This run uses the ASAP7 PDK with modified .lib files. The gates' delay, capacitance and power values were changed, so the results differ from those of the original ASAP7. The other PDK files (.lef, .gds, wire RC) are unchanged.

`src/rtl/bomb_pkg.sv`:
```
// Shared definitions for the bomb placement / fuse path and the stun FSM.
//   - fuse_state_t : controller state encoding (IDLE, ARMED, DETONATE, COOLDOWN)
//   - COORD_W      : grid coordinate width (16x16 board)
//   - CNT_W        : width of the fuse / cooldown cycle counter
//   - DEFAULT_N    : clock cycles per game time unit, shared with the stun FSM
package bomb_pkg;

    localparam int COORD_W   = 4;
    localparam int CNT_W     = 28;
    localparam int DEFAULT_N = 500;

    typedef enum logic [1:0] {
        IDLE     = 2'd0,
        ARMED    = 2'd1,
        DETONATE = 2'd2,
        COOLDOWN = 2'd3
    } fuse_state_t;

endpackage

```
`src/rtl/edge_detect.sv`:
```
// Rising-edge detector with a registered history bit.
//   clk   : system clock
//   srst  : synchronous active-high reset, loads the history with RESET_VAL
//   level : input level, already synchronised to clk
//   rise  : high in any cycle where level is 1 and was 0 on the previous edge
// Resetting the history to 1 suppresses a "press" for a level that is
// already high when reset is released.
module edge_detect #(
    parameter logic RESET_VAL = 1'b0
) (
    input  logic clk,
    input  logic srst,
    input  logic level,
    output logic rise
);

    logic prev_reg;

    always_ff @(posedge clk) begin
        if (srst) begin
            prev_reg <= RESET_VAL;
        end else begin
            prev_reg <= level;
        end
    end

    assign rise = level & ~prev_reg;

endmodule

```
`src/rtl/bomb_fuse_ctrl.sv`:
```
// Per-player bomb placement and fuse controller.
// A rising edge of placeButton (while not stunned and idle) latches the
// player's grid position, runs a FUSE_UNITS*N cycle fuse, emits a one-cycle
// detonation pulse carrying the bomb coordinates, then blocks new placements
// for COOLDOWN_UNITS*N cycles.
//   clk         : system clock
//   reset       : synchronous active-high reset
//   placeButton : raw bomb button level (synchronised)
//   pPosX/pPosY : player's current grid cell
//   stunned     : player is stunned; presses in IDLE are discarded
//   bombPosX/Y  : latched bomb cell
//   bombButton  : one-cycle detonation pulse
//   bombArmed   : high while the fuse is running
import bomb_pkg::*;

module bomb_fuse_ctrl #(
    parameter int N              = DEFAULT_N,
    parameter int FUSE_UNITS     = 3,
    parameter int COOLDOWN_UNITS = 2
) (
    input  logic               clk,
    input  logic               reset,
    input  logic               placeButton,
    input  logic [COORD_W-1:0] pPosX,
    input  logic [COORD_W-1:0] pPosY,
    input  logic               stunned,
    output logic [COORD_W-1:0] bombPosX,
    output logic [COORD_W-1:0] bombPosY,
    output logic               bombButton,
    output logic               bombArmed
);

    localparam longint FUSE_CYC = longint'(FUSE_UNITS) * longint'(N);
    localparam longint COOL_CYC = longint'(COOLDOWN_UNITS) * longint'(N);
    localparam longint CNT_MAX  = (longint'(1) << CNT_W) - 1;

    generate
        if (FUSE_CYC < 1 || FUSE_CYC > CNT_MAX) begin : g_bad_fuse
            $error("bomb_fuse_ctrl: FUSE_UNITS*N out of counter range");
        end
        if (COOL_CYC < 0 || COOL_CYC > CNT_MAX) begin : g_bad_cool
            $error("bomb_fuse_ctrl: COOLDOWN_UNITS*N out of counter range");
        end
    endgenerate

    // Counters count down to zero inclusive, so they load length-1.
    localparam logic [CNT_W-1:0] FUSE_LOAD = CNT_W'(FUSE_CYC - 1);
    localparam logic [CNT_W-1:0] COOL_LOAD = (COOL_CYC == 0) ? '0 : CNT_W'(COOL_CYC - 1);

    fuse_state_t        state_reg, state_next;
    logic [CNT_W-1:0]   cnt_reg, cnt_next;
    logic [COORD_W-1:0] pos_x_reg, pos_x_next;
    logic [COORD_W-1:0] pos_y_reg, pos_y_next;
    logic               armed_reg, armed_next;
    logic               pulse_reg, pulse_next;
    logic               press;

    edge_detect #(
        .RESET_VAL (1'b1)
    ) u_place_edge (
        .clk   (clk),
        .srst  (reset),
        .level (placeButton),
        .rise  (press)
    );

    always_ff @(posedge clk) begin
        if (reset) begin
            state_reg <= IDLE;
            cnt_reg   <= '0;
            pos_x_reg <= '0;
            pos_y_reg <= '0;
            armed_reg <= 1'b0;
            pulse_reg <= 1'b0;
        end else begin
            state_reg <= state_next;
            cnt_reg   <= cnt_next;
            pos_x_reg <= pos_x_next;
            pos_y_reg <= pos_y_next;
            armed_reg <= armed_next;
            pulse_reg <= pulse_next;
        end
    end

    always_comb begin
        state_next = state_reg;
        cnt_next   = cnt_reg;
        pos_x_next = pos_x_reg;
        pos_y_next = pos_y_reg;

        case (state_reg)
            IDLE: begin
                if (press && !stunned) begin
                    pos_x_next = pPosX;
                    pos_y_next = pPosY;
                    cnt_next   = FUSE_LOAD;
                    state_next = ARMED;
                end
            end
            ARMED: begin
                if (cnt_reg == '0) begin
                    state_next = DETONATE;
                end else begin
                    cnt_next = cnt_reg - CNT_W'(1);
                end
            end
            DETONATE: begin
                if (COOL_CYC == 0) begin
                    state_next = IDLE;
                end else begin
                    cnt_next   = COOL_LOAD;
                    state_next = COOLDOWN;
                end
            end
            COOLDOWN: begin
                if (cnt_reg == '0) begin
                    state_next = IDLE;
                end else begin
                    cnt_next = cnt_reg - CNT_W'(1);
                end
            end
            default: state_next = IDLE;
        endcase

        // Outputs are registered images of the state being entered.
        armed_next = (state_next == ARMED);
        pulse_next = (state_next == DETONATE);
    end

    assign bombPosX   = pos_x_reg;
    assign bombPosY   = pos_y_reg;
    assign bombButton = pulse_reg;
    assign bombArmed  = armed_reg;

endmodule

```
`config.mk`:
```
export PLATFORM = asap7
export DESIGN_NAME = bomb_fuse_ctrl
export DESIGN_NICKNAME = d
export VERILOG_FILES = /design/src/rtl/bomb_pkg.sv /design/src/rtl/edge_detect.sv /design/src/rtl/bomb_fuse_ctrl.sv
export SDC_FILE = /design/constraint.sdc
export NUM_CORES = 1
export LEC_CHECK = 0
export ABC_AREA = 1
export BUFFER_PORTS_ARGS = -buffer_cell BUFx2_ASAP7_75t_R
export CORE_ASPECT_RATIO = 0.8
export CORE_MARGIN = 1.5
export CORE_UTILIZATION = 62
export CORNER = WC
export CTS_BUF_LIST = BUFx4_ASAP7_75t_R BUFx8_ASAP7_75t_R BUFx16f_ASAP7_75t_R
export CTS_CLUSTER_DIAMETER = 5
export DETAILED_ROUTE_END_ITERATION = 6
export GPL_ROUTABILITY_DRIVEN = 0
export PLACE_DENSITY = 0.83
export SETUP_SLACK_MARGIN = 40.0
export SLEW_MARGIN = 40
export SYNTH_ARGS = -nofsm -noshare
export SYNTH_HDL_FRONTEND = slang
export SYNTH_SLANG_ARGS = --single-unit
export WC_NLDM_LIB_FILES = /design/modified/asap7sc7p5t_AO_RVT_SS_nldm_211120.lib /design/modified/asap7sc7p5t_INVBUF_RVT_SS_nldm_220122.lib /design/modified/asap7sc7p5t_OA_RVT_SS_nldm_211120.lib /design/modified/asap7sc7p5t_SIMPLE_RVT_SS_nldm_211120.lib /design/modified/asap7sc7p5t_SEQ_RVT_SS_nldm_220123.lib
```
`constraint.sdc`:
```
# times in ps, capacitances in fF
create_clock -name clk -period 830 [get_ports clk]
set_input_delay 0 -clock clk [delete_from_list [all_inputs] [get_ports clk]]
set_output_delay 0 -clock clk [all_outputs]
set_load 1 [all_outputs]
```
`asap7_excerpts/config.mk`:
```
# Some lines of asap7/config.mk
# A value set with ?= is a default, which the design's own settings replace.
export DONT_USE_CELLS          = *x1p*_ASAP7* *xp*_ASAP7*
export DONT_USE_CELLS          += SDF* ICG*
export IO_PLACER_H             ?= M4
export IO_PLACER_V             ?= M5
export MIN_ROUTING_LAYER       ?= M2
export MIN_CLK_ROUTING_LAYER   ?= M4
export MAX_ROUTING_LAYER       ?= M7
```
`asap7_excerpts/tech.lef`:
```
# Some lines of asap7/lef/asap7_tech_1x_201209.lef
LAYER M1
  TYPE ROUTING ;
  DIRECTION VERTICAL ;
  PITCH 0.036 ;
  WIDTH 0.018 ;
END M1
LAYER M2
  TYPE ROUTING ;
  DIRECTION HORIZONTAL ;
  WIDTH 0.018 ;
  PITCH 0.045 0.036 ;
END M2
LAYER M3
  TYPE ROUTING ;
  DIRECTION VERTICAL ;
  PITCH 0.036 ;
  WIDTH 0.018 ;
END M3
LAYER M4
  TYPE ROUTING ;
  DIRECTION HORIZONTAL ;
  PITCH 0.048 ;
  WIDTH 0.024 ;
END M4
LAYER M5
  TYPE ROUTING ;
  DIRECTION VERTICAL ;
  PITCH 0.048 ;
  WIDTH 0.024 ;
END M5
LAYER M6
  TYPE ROUTING ;
  DIRECTION HORIZONTAL ;
  PITCH 0.064 ;
  WIDTH 0.032 ;
END M6
LAYER M7
  TYPE ROUTING ;
  DIRECTION VERTICAL ;
  PITCH 0.064 ;
  WIDTH 0.032 ;
  TYPE ROUTING ;
  DIRECTION VERTICAL ;
END M7
# Some lines of asap7/lef/asap7sc7p5t_28_R_1x_220121a.lef
SITE asap7sc7p5t
  CLASS CORE ;
  SIZE 0.054 BY 0.270 ;
END asap7sc7p5t
```
`asap7_excerpts/setRC.tcl`:
```
# Some lines of asap7/setRC.tcl
# kohm/um and fF/um, for estimates until the routed wires are extracted.
set_layer_rc -layer M2 -resistance 4.62311E-02 -capacitance 1.84542E-01
set_layer_rc -layer M3 -resistance 3.63251E-02 -capacitance 1.53955E-01
set_layer_rc -layer M4 -resistance 2.03083E-02 -capacitance 1.89434E-01
set_layer_rc -layer M5 -resistance 1.93005E-02 -capacitance 1.71593E-01
set_layer_rc -layer M6 -resistance 1.18619E-02 -capacitance 1.76146E-01
set_layer_rc -layer M7 -resistance 1.25311E-02 -capacitance 1.47030E-01
set_wire_rc -signal -resistance 3.23151E-02 -capacitance 1.73323E-01
set_wire_rc -clock -resistance 5.13971E-02 -capacitance 1.44549E-01
```
`asap7_excerpts/modified/cells.lib`:
```
/* modified .lib: these are not the original PDK's values */
/* An excerpt, not the whole library; the values are the modified ones that the flow read. Cells:
   for some kinds of gate, the type with the most total area after synthesis of run 1. Some cells of
   the worst setup path after synthesis of run 1 are included. Some of that path's arcs have their
   delay table, with only the index points near the path's slews and loads. Further tables are
   examples, with their first few index points only. All files have the units and conditions of the
   first. Other cells, attributes and tables are omitted. */
/* /design/modified/asap7sc7p5t_AO_RVT_SS_nldm_211120.lib (modified) */
library (asap7sc7p5t_AO_RVT_SS_nldm_211120) {
  delay_model : table_lookup;
  capacitive_load_unit (1,ff);
  leakage_power_unit : "1pW";
  time_unit : "1ps";
  voltage_unit : "1V";
  input_threshold_pct_fall : 50;
  input_threshold_pct_rise : 50;
  nom_voltage : 0.63;
  output_threshold_pct_fall : 50;
  output_threshold_pct_rise : 50;
  slew_lower_threshold_pct_fall : 10;
  slew_lower_threshold_pct_rise : 10;
  slew_upper_threshold_pct_fall : 90;
  slew_upper_threshold_pct_rise : 90;
  lu_table_template (delay_template_7x7_x1) {
    variable_1 : input_net_transition;
    variable_2 : total_output_net_capacitance;
  }
  power_lut_template (power_template_7x7_x1) {
    variable_1 : input_transition_time;
    variable_2 : total_output_net_capacitance;
  }
  cell (AOI21x1_ASAP7_75t_R) {
    area : 0.11664;
    leakage_power () {
      value : 1031;
    }
    pin (Y) {
      direction : output;
      function : "(!A1 * !B) + (!A2 * !B)";
      timing () {
        related_pin : "A1";
        timing_sense : negative_unate;
        timing_type : combinational;
        cell_rise (delay_template_7x7_x1) {
          index_1 ("5, 10");
          index_2 ("2.88, 5.76, 11.52");
          values ( \
            "15.1019, 24.7957, 44.1219", \
            "15.7958, 25.5294, 44.8805" \
          );
        }
      }
      internal_power () {
        related_pin : "B";
        when : "(!A1 * !A2)";
        rise_power (power_template_7x7_x1) {
          index_1 ("5, 10");
          index_2 ("0.36, 0.72, 1.44");
          values ( \
            "0.154502, 0.156394, 0.158234", \
            "0.151839, 0.152843, 0.155447" \
          );
        }
      }
    }
    pin (A1) {
      direction : input;
      capacitance : 1.08092;
      rise_capacitance : 1.07185;
      fall_capacitance : 1.08092;
    }
    pin (A2) {
      direction : input;
      capacitance : 0.92962;
      rise_capacitance : 0.92962;
      fall_capacitance : 0.927258;
    }
    pin (B) {
      direction : input;
      capacitance : 1.11967;
      rise_capacitance : 1.11967;
      fall_capacitance : 1.11745;
    }
  }
}
/* /design/modified/asap7sc7p5t_INVBUF_RVT_SS_nldm_220122.lib (modified) */
library (asap7sc7p5t_INVBUF_RVT_SS_nldm_211120) {
  lu_table_template (delay_template_7x7_x1) {
    variable_1 : input_net_transition;
    variable_2 : total_output_net_capacitance;
  }
  power_lut_template (power_template_7x7_x1) {
    variable_1 : input_transition_time;
    variable_2 : total_output_net_capacitance;
  }
  cell (BUFx2_ASAP7_75t_R) {
    area : 0.0729;
    leakage_power () {
      value : 1867.04;
    }
    pin (Y) {
      direction : output;
      function : "A";
    }
    pin (A) {
      direction : input;
      capacitance : 0.693905;
      rise_capacitance : 0.693905;
      fall_capacitance : 0.693734;
    }
  }
  cell (BUFx6f_ASAP7_75t_R) {
    area : 0.1458;
    pin (Y) {
      direction : output;
      function : "A";
      timing () {
        related_pin : "A";
        timing_sense : positive_unate;
        timing_type : combinational;
        cell_fall (delay_template_7x7_x1) {
          index_1 ("20, 40");
          index_2 ("5.76, 11.52, 23.04");
          values ( \
            "18.6716, 21.9461, 27.7433", \
            "22.6758, 25.9331, 31.7096" \
          );
        }
      }
    }
    pin (A) {
      direction : input;
      capacitance : 1.53336;
      rise_capacitance : 1.53336;
      fall_capacitance : 1.53169;
    }
  }
  cell (INVx1_ASAP7_75t_R) {
    area : 0.04374;
    leakage_power () {
      value : 735.444;
    }
    pin (Y) {
      direction : output;
      function : "!A";
      internal_power () {
        related_pin : "A";
        rise_power (power_template_7x7_x1) {
          index_1 ("5, 10");
          index_2 ("0.72, 1.44, 2.88");
          values ( \
            "0.0527331, 0.0535472, 0.0541259", \
            "0.0512257, 0.052386, 0.0530682" \
          );
        }
      }
    }
    pin (A) {
      direction : input;
      capacitance : 0.752396;
      rise_capacitance : 0.752396;
      fall_capacitance : 0.751546;
    }
  }
  cell (INVx2_ASAP7_75t_R) {
    area : 0.05832;
    pin (Y) {
      direction : output;
      function : "!A";
      timing () {
        related_pin : "A";
        timing_sense : negative_unate;
        timing_type : combinational;
        cell_fall (delay_template_7x7_x1) {
          index_1 ("20, 40");
          index_2 ("2.88, 5.76, 11.52");
          values ( \
            "10.9173, 15.4773, 24.5261", \
            "14.8412, 20.4816, 29.5939" \
          );
        }
      }
    }
    pin (A) {
      direction : input;
      capacitance : 1.44217;
      rise_capacitance : 1.44217;
      fall_capacitance : 1.43995;
    }
  }
}
/* /design/modified/asap7sc7p5t_OA_RVT_SS_nldm_211120.lib (modified) */
library (asap7sc7p5t_OA_RVT_SS_nldm_211120) {
  lu_table_template (delay_template_7x7_x1) {
    variable_1 : input_net_transition;
    variable_2 : total_output_net_capacitance;
  }
  cell (OAI21x1_ASAP7_75t_R) {
    area : 0.11664;
    leakage_power () {
      value : 935.513;
    }
    pin (Y) {
      direction : output;
      function : "(!A1 * !A2) + (!B)";
      timing () {
        related_pin : "A1";
        timing_sense : negative_unate;
        timing_type : combinational;
        cell_rise (delay_template_7x7_x1) {
          index_1 ("5, 10");
          index_2 ("0.72, 1.44");
          values ( \
            "10.2762, 13.456", \
            "11.2356, 14.4003" \
          );
        }
      }
    }
    pin (A1) {
      direction : input;
      capacitance : 1.54236;
      rise_capacitance : 1.54236;
      fall_capacitance : 1.52772;
    }
    pin (A2) {
      direction : input;
      capacitance : 1.31155;
      rise_capacitance : 1.31155;
      fall_capacitance : 1.30875;
    }
    pin (B) {
      direction : input;
      capacitance : 1.75134;
      rise_capacitance : 1.74996;
      fall_capacitance : 1.75134;
    }
  }
}
/* /design/modified/asap7sc7p5t_SIMPLE_RVT_SS_nldm_211120.lib (modified) */
library (asap7sc7p5t_SIMPLE_RVT_SS_nldm_211120) {
  lu_table_template (delay_template_7x7_x1) {
    variable_1 : input_net_transition;
    variable_2 : total_output_net_capacitance;
  }
  cell (AND2x2_ASAP7_75t_R) {
    area : 0.08748;
    leakage_power () {
      value : 1264.74;
    }
    pin (Y) {
      direction : output;
      function : "(A * B)";
    }
    pin (A) {
      direction : input;
      capacitance : 0.622019;
      rise_capacitance : 0.622019;
      fall_capacitance : 0.607644;
    }
    pin (B) {
      direction : input;
      capacitance : 0.681639;
      rise_capacitance : 0.680944;
      fall_capacitance : 0.681639;
    }
  }
  cell (AND2x4_ASAP7_75t_R) {
    area : 0.1458;
    pin (Y) {
      direction : output;
      function : "(A * B)";
      timing () {
        related_pin : "A";
        timing_sense : positive_unate;
        timing_type : combinational;
        cell_fall (delay_template_7x7_x1) {
          index_1 ("10, 20");
          index_2 ("2.88, 5.76, 11.52");
          values ( \
            "20.2788, 23.4111, 28.7271", \
            "22.6571, 25.7817, 31.1013" \
          );
        }
      }
    }
    pin (A) {
      direction : input;
      capacitance : 1.32441;
      rise_capacitance : 1.32441;
      fall_capacitance : 1.29724;
    }
    pin (B) {
      direction : input;
      capacitance : 1.27167;
      rise_capacitance : 1.27092;
      fall_capacitance : 1.27167;
    }
  }
  cell (NAND2x1_ASAP7_75t_R) {
    area : 0.08748;
    leakage_power () {
      value : 775.124;
    }
    pin (Y) {
      direction : output;
      function : "(!A) + (!B)";
      timing () {
        related_pin : "A";
        timing_sense : negative_unate;
        timing_type : combinational;
        cell_rise (delay_template_7x7_x1) {
          index_1 ("5, 10");
          index_2 ("0.72, 1.44, 2.88");
          values ( \
            "13.4356, 17.6959, 26.0369", \
            "14.9114, 19.2082, 27.5839" \
          );
        }
      }
    }
    pin (A) {
      direction : input;
      capacitance : 1.3596;
      rise_capacitance : 1.3596;
      fall_capacitance : 1.31186;
    }
    pin (B) {
      direction : input;
      capacitance : 1.35893;
      rise_capacitance : 1.3588;
      fall_capacitance : 1.35893;
    }
  }
  cell (NOR2x1_ASAP7_75t_R) {
    area : 0.08748;
    leakage_power () {
      value : 811.518;
    }
    pin (Y) {
      direction : output;
      function : "(!A * !B)";
      timing () {
        related_pin : "A";
        timing_sense : negative_unate;
        timing_type : combinational;
        cell_rise (delay_template_7x7_x1) {
          index_1 ("5, 10, 20");
          index_2 ("0.72, 1.44");
          values ( \
            "13.6658, 18.2229", \
            "15.2653, 19.8562", \
            "18.0342, 22.6594" \
          );
        }
      }
    }
    pin (A) {
      direction : input;
      capacitance : 1.20346;
      rise_capacitance : 1.16876;
      fall_capacitance : 1.20346;
    }
    pin (B) {
      direction : input;
      capacitance : 1.22324;
      rise_capacitance : 1.22324;
      fall_capacitance : 1.22103;
    }
  }
  cell (OR2x2_ASAP7_75t_R) {
    area : 0.08748;
    leakage_power () {
      value : 1237.41;
    }
    pin (Y) {
      direction : output;
      function : "(A) + (B)";
    }
    pin (A) {
      direction : input;
      capacitance : 0.525068;
      rise_capacitance : 0.515754;
      fall_capacitance : 0.525068;
    }
    pin (B) {
      direction : input;
      capacitance : 0.540371;
      rise_capacitance : 0.540371;
      fall_capacitance : 0.539255;
    }
  }
  cell (OR3x1_ASAP7_75t_R) {
    area : 0.08748;
    pin (Y) {
      direction : output;
      function : "(A) + (B) + (C)";
      timing () {
        related_pin : "A";
        timing_sense : positive_unate;
        timing_type : combinational;
        cell_fall (delay_template_7x7_x1) {
          index_1 ("10, 20, 40");
          index_2 ("0.72, 1.44, 2.88");
          values ( \
            "21.7368, 24.6657, 29.4536", \
            "22.9102, 25.8384, 30.6192", \
            "25.8483, 28.7584, 33.542" \
          );
        }
      }
    }
    pin (A) {
      direction : input;
      capacitance : 0.609589;
      rise_capacitance : 0.609589;
      fall_capacitance : 0.608767;
    }
    pin (B) {
      direction : input;
      capacitance : 0.567102;
      rise_capacitance : 0.559783;
      fall_capacitance : 0.567102;
    }
    pin (C) {
      direction : input;
      capacitance : 0.567681;
      rise_capacitance : 0.557764;
      fall_capacitance : 0.567681;
    }
  }
  cell (XOR2x2_ASAP7_75t_R) {
    area : 0.16038;
    leakage_power () {
      value : 2600.31;
    }
    pin (Y) {
      direction : output;
      function : "(A * !B) + (!A * B)";
      timing () {
        related_pin : "A";
        timing_sense : positive_unate;
        timing_type : combinational;
        when : "!B";
        cell_rise (delay_template_7x7_x1) {
          index_1 ("5, 10, 20");
          index_2 ("1.44, 2.88");
          values ( \
            "32.3966, 38.3846", \
            "33.8251, 39.8003", \
            "36.2859, 42.2609" \
          );
        }
      }
    }
    pin (A) {
      direction : input;
      capacitance : 1.00823;
      rise_capacitance : 0.932373;
      fall_capacitance : 1.00823;
    }
    pin (B) {
      direction : input;
      capacitance : 1.07238;
      rise_capacitance : 1.07238;
      fall_capacitance : 1.06285;
    }
  }
}
/* /design/modified/asap7sc7p5t_SEQ_RVT_SS_nldm_220123.lib (modified) */
library (asap7sc7p5t_SEQ_RVT_SS_nldm_220123) {
  lu_table_template (delay_template_7x7) {
    variable_1 : input_net_transition;
    variable_2 : total_output_net_capacitance;
  }
  power_lut_template (passive_power_template_7x1) {
    variable_1 : input_transition_time;
  }
  cell (DFFHQNx1_ASAP7_75t_R) {
    area : 0.2916;
    leakage_power () {
      value : 1857.46;
    }
    pin (QN) {
      direction : output;
      function : "IQN";
      timing () {
        related_pin : "CLK";
        timing_sense : non_unate;
        timing_type : rising_edge;
        cell_fall (delay_template_7x7) {
          index_1 ("5, 10");
          index_2 ("1.44, 2.88, 5.76");
          values ( \
            "76.479, 89.4261, 108.275", \
            "78.2695, 91.2296, 110.084" \
          );
        }
      }
    }
    pin (CLK) {
      direction : input;
      capacitance : 0.571697;
      rise_capacitance : 0.571606;
      fall_capacitance : 0.571697;
      internal_power () {
        when : "(!D * !QN)";
        fall_power (passive_power_template_7x1) {
          index_1 ("5, 10");
          values ( \
            "0.338476, 0.336899" \
          );
        }
      }
    }
    pin (D) {
      direction : input;
      capacitance : 0.671649;
      rise_capacitance : 0.671649;
      fall_capacitance : 0.663881;
    }
    ff (IQN,IQNN) {
      clocked_on : "CLK";
      next_state : "!D";
    }
  }
}
```
# results with the modified .lib
Cells and area after synthesis of run 1, for the excerpt's cell types
Instances and area
  DFFHQNx1: count 41, area of all instances 11.956 µm²
  AOI21x1: count 52, area of all instances 6.065 µm²
  INVx1: count 78, area of all instances 3.412 µm²
  NAND2x1: count 34, area of all instances 2.974 µm²
  AND2x2: count 33, area of all instances 2.887 µm²
  OR2x2: count 32, area of all instances 2.799 µm²
  OR3x1: count 25, area of all instances 2.187 µm²
  OAI21x1: count 10, area of all instances 1.166 µm²
  AND2x4: count 7, area of all instances 1.021 µm²
  BUFx2: count 11, area of all instances 0.802 µm²
  NOR2x1: count 4, area of all instances 0.350 µm²
  XOR2x2: count 2, area of all instances 0.321 µm²
  BUFx6f: count 2, area of all instances 0.292 µm²
  INVx2: count 1, area of all instances 0.058 µm²
  types not in the excerpt (9): count 55, area of all instances 5.847 µm²
  total: count 387, area of all instances 42.136 µm²

Slew, load and delay along the worst setup path after synthesis of run 1
No wires, ideal clock.
Launch
  kind: register to register
  clock arrival at the launching flip-flop: 0.0 ps
Arc by arc
  DFFHQNx1: timing arc CLK->QN, transitions rise->fall, slew at the input 0.0 ps, load capacitance 4.51 fF, arc delay 98.3 ps, output arrival 98.3 ps
  AND2x2: timing arc A->Y, transitions fall->fall, slew at the input 69.3 ps, load capacitance 2.52 fF, arc delay 36.8 ps, output arrival 135.0 ps
  AND2x4: timing arc B->Y, transitions fall->fall, slew at the input 15.0 ps, load capacitance 3.36 fF, arc delay 21.0 ps, output arrival 156.1 ps
  AND2x4: timing arc A->Y, transitions fall->fall, slew at the input 10.9 ps, load capacitance 6.95 fF, arc delay 24.7 ps, output arrival 180.8 ps
  AND2x4: timing arc B->Y, transitions fall->fall, slew at the input 16.6 ps, load capacitance 2.52 fF, arc delay 20.5 ps, output arrival 201.3 ps
  AOI21x1: timing arc A1->Y, transitions fall->rise, slew at the input 9.5 ps, load capacitance 4.28 fF, arc delay 20.5 ps, output arrival 221.8 ps
  INVx2: timing arc A->Y, transitions rise->fall, slew at the input 37.5 ps, load capacitance 7.61 fF, arc delay 22.8 ps, output arrival 244.5 ps
  BUFx6f: timing arc A->Y, transitions fall->fall, slew at the input 28.2 ps, load capacitance 8.13 fF, arc delay 21.7 ps, output arrival 266.2 ps
  OR3x1: timing arc A->Y, transitions fall->fall, slew at the input 12.2 ps, load capacitance 0.93 fF, arc delay 22.8 ps, output arrival 289.0 ps
  AOI21x1: timing arc A2->Y, transitions fall->rise, slew at the input 11.1 ps, load capacitance 0.67 fF, arc delay 8.6 ps, output arrival 297.6 ps
At the end point
  arrival time: 297.6 ps
  required time: 801.6 ps
  slack: 503.9 ps

# results with the modified .lib
==> metrics.cfg, run 1 <==
[global_routing]
overflow=0
grt_pass1_vias=3044
grt_pass1_wl_mm=1.353
gr-usage-all-layers_pct=8.109
grt_max_degree=32

[detailed_routing]
viasPerCell=6.878
wirelength_m2_um=307
routed_wirelength_um=830
top_layer_used=M5
dr_wl_m4_um=96
final_antenna_net_count=0
drc=0
first_pass_iters=3
via_count=3281
wl_per_cell_um=1.740
m3_length_um=392
drt_iter0_markers=71

[timing]
rsz0062_at_grt=no
clock_skew_ps=4.591
fin_crit_sh_pct=57.27
slew_viol_final=0
slew_headroom_pct=43.29
max_freq_mhz=2104
setup_viol=0
tightest_slew_ps=181.5
period_minus_slack_ps=475.4
finalSetupTns_ps=0
hold_violations=0

[setup_path]
critical_path_class=reg -> reg
crit_top_cell=AOI21x1
rrSetupSlack_ps=355
cp_data_arrival_time_ps=505
cp-startpoint=state_reg[0]$_SDFF_PP0_
end_kind=flip-flop
crit_chain=BUFx2 > INVx1 > AND3x1 > AND2x4 > AOI21x1 > BUFx4f > INVx2 > NAND2x1 > AOI21x1
cp.required_ps=860
cpMaxStageDelayCell=INVx1
worstPathMaxFanout=27
reg2regPathDepth=9
cpPeakStageDelay_ps=83
cp-start-kind=flip-flop
r2r_end=cnt_reg[16]$_SDFFE_PP0P_
crit-reg2reg-launch=state_reg[0]$_SDFF_PP0_

[clocking]
clk_path_buf_depth=2
clock_latency_ps=50
root_buffer=BUFx4
ctsHtreeMaxLevel=2
cts_tree=done
clkTransAtPathRegs_ps=28
clock_sinks=41
numCtsBuffers=5
cts_setup_buffers=0

[synth]
ys.warnings.count=1
synthDistinctLibCells=23
synth_simple_gate_area_share_pct=34.08
synth_comb_area_leader=simple AND/OR/NAND/NOR gates
netlist_instances=387
synth_fa_ha_area_share_pct=0
synthXorXnorAreaFrac_pct=0.7612
synth_nets=399
ys_seq_area_share_pct=28.37
ys_seq_elements=41
synth_compound_area_share_pct=25.74
netlist_area_um2=42.14
avgSynthCellArea_um2=0.1089

[pwr]
p_leak_uw=0.4337
power_frac_comb_pct=59.1
p_int_uw=87.77
clockPowerShare_pct=16.8
irDropWorstVdd_v=0.001369
sequentialPowerShare_pct=24.1
swShare_pct=51.18
switchingPower_uw=92.47
power_density_nw_per_um2=3868

[hold_path]
hp-start=reset
whs_path_depth=2
hold_path.class=in -> reg
holdPathEnd=cnt_reg[8]$_SDFFE_PP0P_

[floorplan]
initial_core_util_pct=65.38
die-area_um2=126.7
core_um2=64.44
die_h_um=10.37
die_x_um=12.22
rows=26
ios=22

[final_layout]
final_cell_mix=INVx1 (78), AOI21x1 (52), DFFHQNx1 (41), BUFx2 (41), NAND2x1 (34)
nNetsFinal=436
fin_area_um2=46.71
final_layout_size_suffix_gt1_share_pct=33.18
layout.cells.most_common=INVx1
nFillCells=328
largest_reg_flops=28
multi_input_area_um2=25.53
num_antenna_cells=0
area_delta_synth_final_pct=10.87
seq_area_um2=11.96

[run_status]
status=finished clean

[placed_design]
dp_hpwl_um=614.4
place_area_um2=44.48
portBuffers=21

[run]
maxCapViolations=0

critical path: cells and delay by family (launching register included):
kind | cells | cell delay [ps]
simple gates | 3 | 100
flops | 1 | 76
compound gates | 2 | 36
buf+inv | 4 | 226
what timing repair did:
item / in CTS / in global routing
hold buffers: 19 / 0
endpoints found under the hold margin: 9 / 0
resized for setup: 0 / 0
worst max path at each step:
| stage | depth (start not counted) | to |
|---|---|---|
| CTS | 9 | cnt_reg[16]$_SDFFE_PP0P_ |
| global placement | 8 | cnt_reg[20]$_SDFFE_PP0P_ |
| detailed placement | 9 | cnt_reg[16]$_SDFFE_PP0P_ |
| finish | 9 | cnt_reg[16]$_SDFFE_PP0P_ |
| global route | 9 | cnt_reg[14]$_SDFFE_PP0P_ |
| floorplan | 9 | cnt_reg[17]$_SDFFE_PP0P_ |
cell usage after synthesis:
master	number	area share, %
AO21x1	17	3.5
BUFx2	11	1.9
BUFx6f	2	0.69
NOR2x1	4	0.83
OR3x1	25	5.2
BUFx3	1	0.21
INVx1	78	8.1
AO31x2	3	1.7
AOI211x1	1	0.42
OAI21x1	10	2.8
AND2x4	7	2.4
AND3x1	9	1.9
AND2x2	33	6.9
DFFHQNx1	41	28
OA211x2	9	2.5
AOI21x1	52	14
OA21x2	2	0.48
INVx2	1	0.14
OR2x2	32	6.6
XOR2x2	2	0.76
NAND2x1	34	7.1
OR5x1	2	0.55
OR4x1	11	2.7
layer usage:
layer,track usage [%],vias up
M6,0,0
M5,2.637,0
M4,1.788,41
M1,-,1310
M3,15.59,217
M7,0,-
M2,19.33,1713
cells by family after synthesis:
family	Yosys count
buffers and inverters	93
AO/OA/AOI/OAI	94
flip-flops	41
XOR/XNOR	2
AND/OR/NAND/NOR	157
final cells by class:
class | instances | area share, %
clock buffer | 6 | 1.467
clock inverter | 2 | 0.3433
inverter | 79 | 7.428
multi-input combinational | 253 | 54.65
sequential | 41 | 25.59
tap | 52 | 3.246
timing repair buffer | 44 | 7.272
power by group through the flow:
| stage | registers (uW) | logic (uW) | clock network, uW |
|---|---|---|---|
| detailed placement | 44.8 | 104 | 0 |
| global placement | 44.7 | 101 | 0 |
| global route | 43.8 | 111 | 31.5 |
| floorplan | 44.5 | 92.8 | 0 |
| CTS | 43.6 | 106 | 30.1 |
| finish | 43.6 | 107 | 30.3 |
per-stage QoR:
| stage | utilization (%) | total power, uW | setup slack, ps | std cells | hold slack (ps) |
|---|---|---|---|---|---|
| after floorplan | - | 137.3 | 503.9 | 387 | 2.818 |
| after global placement | 68.39 | 146.2 | 294.9 | 447 | 23.03 |
| after detailed placement | 69.03 | 148.7 | 361.4 | 450 | 24.08 |
| after CTS | 72.49 | 179.2 | 361.6 | 477 | 2.892 |
| after global routing | 72.49 | 186.4 | 339.7 | 477 | 2.301 |
| final | 72.49 | 180.7 | 354.6 | 477 | 2.096 |
Power figures use the tool's default switching activity.
==> run 2, diff against run 1 <==
--- a/config.mk
+++ b/config.mk
@@ -9,13 +9,13 @@
 export BUFFER_PORTS_ARGS = -buffer_cell BUFx2_ASAP7_75t_R
 export CORE_ASPECT_RATIO = 0.8
 export CORE_MARGIN = 1.5
-export CORE_UTILIZATION = 62
+export CORE_UTILIZATION = 55
 export CORNER = WC
 export CTS_BUF_LIST = BUFx4_ASAP7_75t_R BUFx8_ASAP7_75t_R BUFx16f_ASAP7_75t_R
 export CTS_CLUSTER_DIAMETER = 5
 export DETAILED_ROUTE_END_ITERATION = 6
 export GPL_ROUTABILITY_DRIVEN = 0
-export PLACE_DENSITY = 0.83
+export PLACE_DENSITY = 0.78
 export SETUP_SLACK_MARGIN = 40.0
 export SLEW_MARGIN = 40
 export SYNTH_ARGS = -nofsm -noshare
==> constraint.sdc (replaced) <==
# times in ps, capacitances in fF
create_clock -name clk -period 400 [get_ports clk]
set_input_delay 0 -clock clk [delete_from_list [all_inputs] [get_ports clk]]
set_output_delay 0 -clock clk [all_outputs]
set_load 1 [all_outputs]
# results with the modified .lib
==> run 2 against run 1 <==
  * Clock-buffer cell count up 1
  * Total power up 110%
  * Largest cell class unchanged
  * Core utilization down 8.5 points
  * Design area up 0.72%
  * Critical endpoint is now cnt_reg[5]$_SDFFE_PP0P_
  * First-iteration DRC count up 30%
  * Clock power up 100%
  * Hold slack better by 3.1 ps
  * Sequential power up 110%
  * Sequential share of layout area down 0.18 points
  * Register-to-register slack worse by 300 ps
==> metrics.cfg, run 2 (synthesis results as in run 1) <==
[setup_path]
critical_path_class=reg -> reg  ; unchanged
cp-start-kind=flip-flop  ; unchanged
cp_data_arrival_time_ps=378  ; was 505 ps
cpPeakStageDelay_ps=107  ; was 83 ps
path_buf_inv=2  ; was 4
worstPathMaxFanout=22  ; was 27
cp.required_ps=428  ; was 860 ps
r2r_end=cnt_reg[5]$_SDFFE_PP0P_  ; was cnt_reg[16]$_SDFFE_PP0P_
reg2regPathDepth=9  ; unchanged
crit_chain=AND2x4 > AND2x4 > AND2x2 > AND2x2 > AOI21x1 > BUFx3 > OA21x2 > INVx1 > AOI21x1  ; was BUFx2 > INVx1 > AND3x1 > AND2x4 > AOI21x1 > BUFx4f > INVx2 > NAND2x1 > AOI21x1
cp-startpoint=cnt_reg[8]$_SDFFE_PP0P_  ; was state_reg[0]$_SDFF_PP0_
rrSetupSlack_ps=50  ; was 355 ps
cpMaxStageDelayCell=DFFHQNx1  ; was INVx1
crit-reg2reg-launch=cnt_reg[8]$_SDFFE_PP0P_  ; was state_reg[0]$_SDFF_PP0_
critPathTopFamily=flip-flops  ; was buffers and inverters
cp.depth=9  ; unchanged
end_kind=flip-flop  ; unchanged

[hold_path]
hp-start=pPosY[3]  ; was reset
whs_path_depth=4  ; was 2
hold_path.class=in -> reg  ; unchanged
holdPathEnd=bombPosY[3]$_SDFFE_PP0P_  ; was cnt_reg[8]$_SDFFE_PP0P_

[detailed_routing]
via_count=3188  ; was 3281
routed_wirelength_um=812  ; was 830 um
viasPerCell=6.560  ; was 6.878
wl_per_cell_um=1.671  ; was 1.740 um
first_pass_iters=3  ; unchanged
final_antenna_net_count=0  ; unchanged
drc=0  ; unchanged
drt_iter0_markers=92  ; was 71

[timing]
tightest_slew_ps=180.3  ; was 181.5 ps
worst_slack_ps=50.05  ; was 354.6 ps
slew_headroom_pct=43.67  ; was 43.29%
finalHoldWorstSlack_ps=5.187  ; was 2.096 ps
fin_crit_sh_pct=87.49  ; was 57.27%
hold_violations=0  ; unchanged
setup_viol=0  ; unchanged
period_minus_slack_ps=350.0  ; was 475.4 ps
slew_viol_final=0  ; unchanged
max_freq_mhz=2858  ; was 2104 MHz
clock_skew_ps=3.830  ; was 4.591 ps
rsz0062_at_grt=no  ; unchanged
finalSetupTns_ps=0  ; unchanged

[global_routing]
overflow=0  ; unchanged
grt_max_degree=32  ; unchanged
gr-usage-all-layers_pct=7.574  ; was 8.109%
grt_pass1_vias=2960  ; was 3044
grt_pass1_wl_mm=1.368  ; was 1.353 mm

[floorplan]
ios=22  ; unchanged
die-area_um2=138.4  ; was 126.7 um^2
die_x_um=12.79  ; was 12.22 um
core_um2=73.48  ; was 64.44 um^2
initial_core_util_pct=57.34  ; was 65.38%
rows=28  ; was 26
die_h_um=10.83  ; was 10.37 um

[pwr]
irDropWorstVdd_v=0.002990  ; was 0.001369 V
totalPowerFinal_uw=370.8  ; was 180.7 uW
clockPowerShare_pct=16.7  ; was 16.8%
power_frac_comb_pct=58.9  ; was 59.1%
p_leak_uw=0.4344  ; was 0.4337 uW
sequentialPowerShare_pct=24.4  ; was 24.1%
swShare_pct=50.36  ; was 51.18%
switchingPower_uw=186.7  ; was 92.47 uW
p_int_uw=183.6  ; was 87.77 uW
power_density_nw_per_um2=7880  ; was 3868 nW/um^2

[final_layout]
final_layout_size_suffix_gt1_share_pct=33.95  ; was 33.18%
num_antenna_cells=0  ; unchanged
layout.cells.most_common=INVx1  ; unchanged
final_cell_mix=INVx1 (78), AOI21x1 (52), BUFx2 (47), DFFHQNx1 (41), NAND2x1 (34)  ; was INVx1 (78), AOI21x1 (52), DFFHQNx1 (41), BUFx2 (41), NAND2x1 (34)
largest_reg_flops=28  ; unchanged
area_delta_synth_final_pct=11.66  ; was 10.87%
nNetsFinal=441  ; was 436

[run]
maxCapViolations=0  ; unchanged

[clocking]
numCtsBuffers=5  ; unchanged
ctsResizeCount=0  ; unchanged
clock_latency_ps=49  ; was 50 ps
clock_sinks=41  ; unchanged
ctsHtreeMaxLevel=2  ; unchanged
root_buffer=BUFx4  ; unchanged
clk_path_buf_depth=2  ; unchanged
clkTransAtPathRegs_ps=25  ; was 28 ps
cts_tree=done  ; unchanged

[run_status]
status=finished clean  ; unchanged

[placed_design]
portBuffers=21  ; unchanged
dp_hpwl_um=624.1  ; was 614.4 um
dpl_worst_slack_ps=51.95  ; was 361.4 ps

-- run 2: changes by cell type in the layout (fill, tap and decap cells not counted) --
| cell | delta |
|---|---|
| BUFx4 | +1 |
| BUFx4f | -1 |
| BUFx3 | +2 |
| BUFx2 | +6 |
| BUFx6f | -2 |
| INVx4 | -1 |
-- run 2: power by group through the flow --
stage	Clock, uW	Sequential [uW]	Combinational (uW)
floorplan	0	92.2	192
global placement	0	92.7	213
detailed placement	0	92.8	215
CTS	62.4	90.4	218
global route	65.0	90.9	229
finish	62.1	90.4	218
-- run 2: repair_timing --
action	in CTS	in global routing
setup buffers	0	0
endpoints found under the hold margin	9	0
hold buffers	19	0
setup endpoints to repair	0	0
-- run 2: routing by layer --
metal  GRT usage [%]  vias to the layer above  wire [um]
M1                 -                     1320          -
M2             17.90                     1683        327
M3             15.47                      154        397
M4             1.479                       31         68
M5             1.659                        0         18
M6                 0                        0          0
M7                 0                        -          0
-- run 2: worst register-to-register path: stages, from the launching register on --
cell and delay (ps):
DFFHQNx1 107, AND2x4 36, AND2x4 20, AND2x2 26
AND2x2 25, AOI21x1 15, BUFx3 47, OA21x2 35
INVx1 8, AOI21x1 9
-- run 2: final cells by class --
cell class | instances | area (um^2)
tap | 56 | 1.633
timing repair buffer | 49 | 3.601
clock buffer | 7 | 0.7873
clock inverter | 1 | 0.07290
sequential | 41 | 11.96
inverter | 79 | 3.470
multi-input combinational | 253 | 25.53
fill | 407 | 26.43
-- run 2: stage by stage --
step / util (%) / area [um^2] / std cells
finish: 64.03 / 47.05 / 486
global route: 64.03 / 47.05 / 486
CTS: 64.03 / 47.05 / 486
detailed placement: 60.97 / 44.80 / 459
global placement: 60.97 / 44.80 / 459
floorplan: - / 42.14 / 387
-- run 2: worst max-delay path by stage --
stage                                           to  slack [ps]
after global routing       cnt_reg[5]$_SDFFE_PP0P_          44
after detailed placement   cnt_reg[5]$_SDFFE_PP0P_          52
after floorplan           cnt_reg[17]$_SDFFE_PP0P_          74
after CTS                  cnt_reg[5]$_SDFFE_PP0P_          52
final                      cnt_reg[5]$_SDFFE_PP0P_          50
after global placement     cnt_reg[5]$_SDFFE_PP0P_          57
==> run 3, diff against run 2 <==
--- a/config.mk
+++ b/config.mk
@@ -16,6 +16,7 @@
 export DETAILED_ROUTE_END_ITERATION = 6
 export GPL_ROUTABILITY_DRIVEN = 0
 export PLACE_DENSITY = 0.78
+export REMOVE_ABC_BUFFERS = 1
 export SETUP_SLACK_MARGIN = 40.0
 export SLEW_MARGIN = 40
 export SYNTH_ARGS = -nofsm -noshare
# results with the modified .lib
==> run 3 against run 2 <==
  * Largest cell class unchanged
  * Hold slack worse by 2.5 ps
  * Critical path type unchanged
  * Non-clock buffer count is 2 higher
  * Largest power group unchanged
  * Clock-buffer cell count is 1 lower
==> metrics.cfg, run 3 (synthesis results as in run 1) <==
[detailed_routing]
drt_iter0_markers=83  ; was 92
via_count=3226  ; was 3188
wl_per_cell_um=1.701  ; was 1.671 um
routed_wirelength_um=830  ; was 812 um
viasPerCell=6.611  ; was 6.560
dr_wl_m4_um=74  ; was 68 um
final_antenna_net_count=0  ; unchanged
first_pass_iters=4  ; was 3
m3_length_um=413  ; was 397 um
drc=0  ; unchanged
wirelength_m2_um=326  ; was 327 um

[final_layout]
final_layout_size_suffix_gt1_share_pct=34.26  ; was 33.95%
nNetsFinal=443  ; was 441
area_delta_synth_final_pct=12.04  ; was 11.66%
nFillCells=431  ; was 407
num_antenna_cells=0  ; unchanged
layout.cells.most_common=INVx1  ; unchanged
largest_reg_flops=28  ; unchanged
final_cells=488  ; was 486
final_cell_mix=INVx1 (78), AOI21x1 (52), BUFx2 (49), DFFHQNx1 (41), NAND2x1 (34)  ; was INVx1 (78), AOI21x1 (52), BUFx2 (47), DFFHQNx1 (41), NAND2x1 (34)

[clocking]
ctsHtreeMaxLevel=2  ; unchanged
cts_setup_buffers=0  ; unchanged
clkTransAtPathRegs_ps=28  ; was 25 ps
holdBufCountCts=20  ; was 19
clock_latency_ps=50  ; was 49 ps
numCtsBuffers=5  ; unchanged
cts_tree=done  ; unchanged
clock_sinks=41  ; unchanged
ctsResizeCount=0  ; unchanged
root_buffer=BUFx4  ; unchanged
clk_path_buf_depth=2  ; unchanged

[run]
maxCapViolations=0  ; unchanged

[timing]
finalSetupTns_ps=0  ; unchanged
clock_skew_ps=4.568  ; was 3.830 ps
tightest_slew_ps=179.3  ; was 180.3 ps
slew_headroom_pct=43.97  ; was 43.67%
rsz0062_at_grt=no  ; unchanged
max_freq_mhz=2850  ; was 2858 MHz
setup_viol=0  ; unchanged
slew_viol_final=0  ; unchanged
hold_violations=0  ; unchanged
period_minus_slack_ps=350.9  ; was 350.0 ps
fin_crit_sh_pct=87.72  ; was 87.49%

[floorplan]
rows=28  ; unchanged
ios=22  ; unchanged
die-area_um2=138.4  ; unchanged
initial_core_util_pct=57.34  ; unchanged
core_um2=73.48  ; unchanged
die_x_um=12.79  ; unchanged
die_h_um=10.83  ; unchanged

[setup_path]
reg2regPathDepth=9  ; unchanged
end_kind=flip-flop  ; unchanged
critical_path_class=reg -> reg  ; unchanged
cp-start-kind=flip-flop  ; unchanged
cp.required_ps=429  ; was 428 ps
cpMaxStageDelayCell=DFFHQNx1  ; unchanged
crit_chain=AND2x4 > AND2x4 > AND2x2 > AND2x2 > AOI21x1 > BUFx3 > OA21x2 > INVx1 > AOI21x1  ; unchanged
cpPeakStageDelay_ps=110  ; was 107 ps
worstPathMaxFanout=22  ; unchanged
cp_data_arrival_time_ps=380  ; was 378 ps

[hold_path]
hold_path.class=in -> reg  ; unchanged
whs_path_depth=4  ; unchanged

[global_routing]
grt_max_degree=31  ; was 32
gr-usage-all-layers_pct=7.751  ; was 7.574%
grt_pass1_wl_mm=1.379  ; was 1.368 mm
overflow=0  ; unchanged
grt_pass1_vias=3037  ; was 2960

[pwr]
irDropWorstVdd_v=0.003170  ; was 0.002990 V
p_leak_uw=0.4372  ; was 0.4344 uW
power_density_nw_per_um2=7887  ; was 7880 nW/um^2

[placed_design]
portBuffers=21  ; unchanged
dp_hpwl_um=624  ; was 624.1 um
dp.cells=460  ; was 459

[run_status]
status=finished clean  ; unchanged

-- run 3: cell types whose count changed in the layout (fill, tap and decap cells not counted), sizes merged --
cell	before	now
BUF	56	57
INV	80	81
-- run 3: layer usage --
| layer | GRT usage [%] | vias up | part of all wire [%] |
|---|---|---|---|
| M7 | 0 | - | 0 |
| M6 | 0 | 0 | 0 |
| M5 | 1.598 | 0 | 1.9 |
| M4 | 1.650 | 21 | 8.9 |
| M3 | 16.38 | 159 | 50 |
| M2 | 17.63 | 1722 | 39 |
| M1 | - | 1324 | - |
-- run 3: stage by stage --
stage | utilization [%] | instance area (um^2) | hold WS (ps) | power [uW] | worst slack (ps)
after CTS | 64.25 | 47.21 | 2.773 | 371.2 | 51.09
after floorplan | - | 40.96 | -11.63 | 278.0 | -195.5
final | 64.25 | 47.21 | 2.719 | 372.4 | 49.12
after detailed placement | 61.11 | 44.91 | 24.56 | 307.4 | 51.30
after global routing | 64.25 | 47.21 | 2.485 | 385.4 | 41.02
after global placement | 61.11 | 44.91 | 22.58 | 304.5 | 56.43
-- run 3: path summary, 6_finish.rpt --
path	from	endpoint	slack [ps]
max	cnt_reg[8]$_SDFFE_PP0P_	cnt_reg[5]$_SDFFE_PP0P_	49
min	pPosY[1]	bombPosY[1]$_SDFFE_PP0P_	3
max reg2reg	cnt_reg[8]$_SDFFE_PP0P_	cnt_reg[5]$_SDFFE_PP0P_	49
min reg2reg	cnt_reg[17]$_SDFFE_PP0P_	cnt_reg[17]$_SDFFE_PP0P_	85
-- run 3: final cells by class --
| class | instances | area (um^2) | area share, % |
|---|---|---|---|
| Clock inverter | 2 | 0.1604 | 0.3397 |
| Tap cell | 56 | 1.633 | 3.459 |
| Inverter | 79 | 3.470 | 7.350 |
| Multi-Input combinational cell | 253 | 25.53 | 54.08 |
| Sequential cell | 41 | 11.96 | 25.32 |
| Clock buffer | 6 | 0.6853 | 1.452 |
| Timing Repair Buffer | 51 | 3.776 | 7.999 |
-- run 3: critical path, delay by kind of cell (launching register included) --
| family | cells | cell delay, ps |
|---|---|---|
| flip-flops | 1 | 110 |
| AND/OR/NAND/NOR | 4 | 106 |
| AO/OA/AOI/OAI | 3 | 55 |
| buffers and inverters | 2 | 54 |
-- run 3: where the power goes --
part           total (uW)  internal (uW)  switching [uW]
sequential           90.6           81.3            9.24
clock                62.7           21.9            40.8
combinational         219           78.2             141
total                 372            181             191
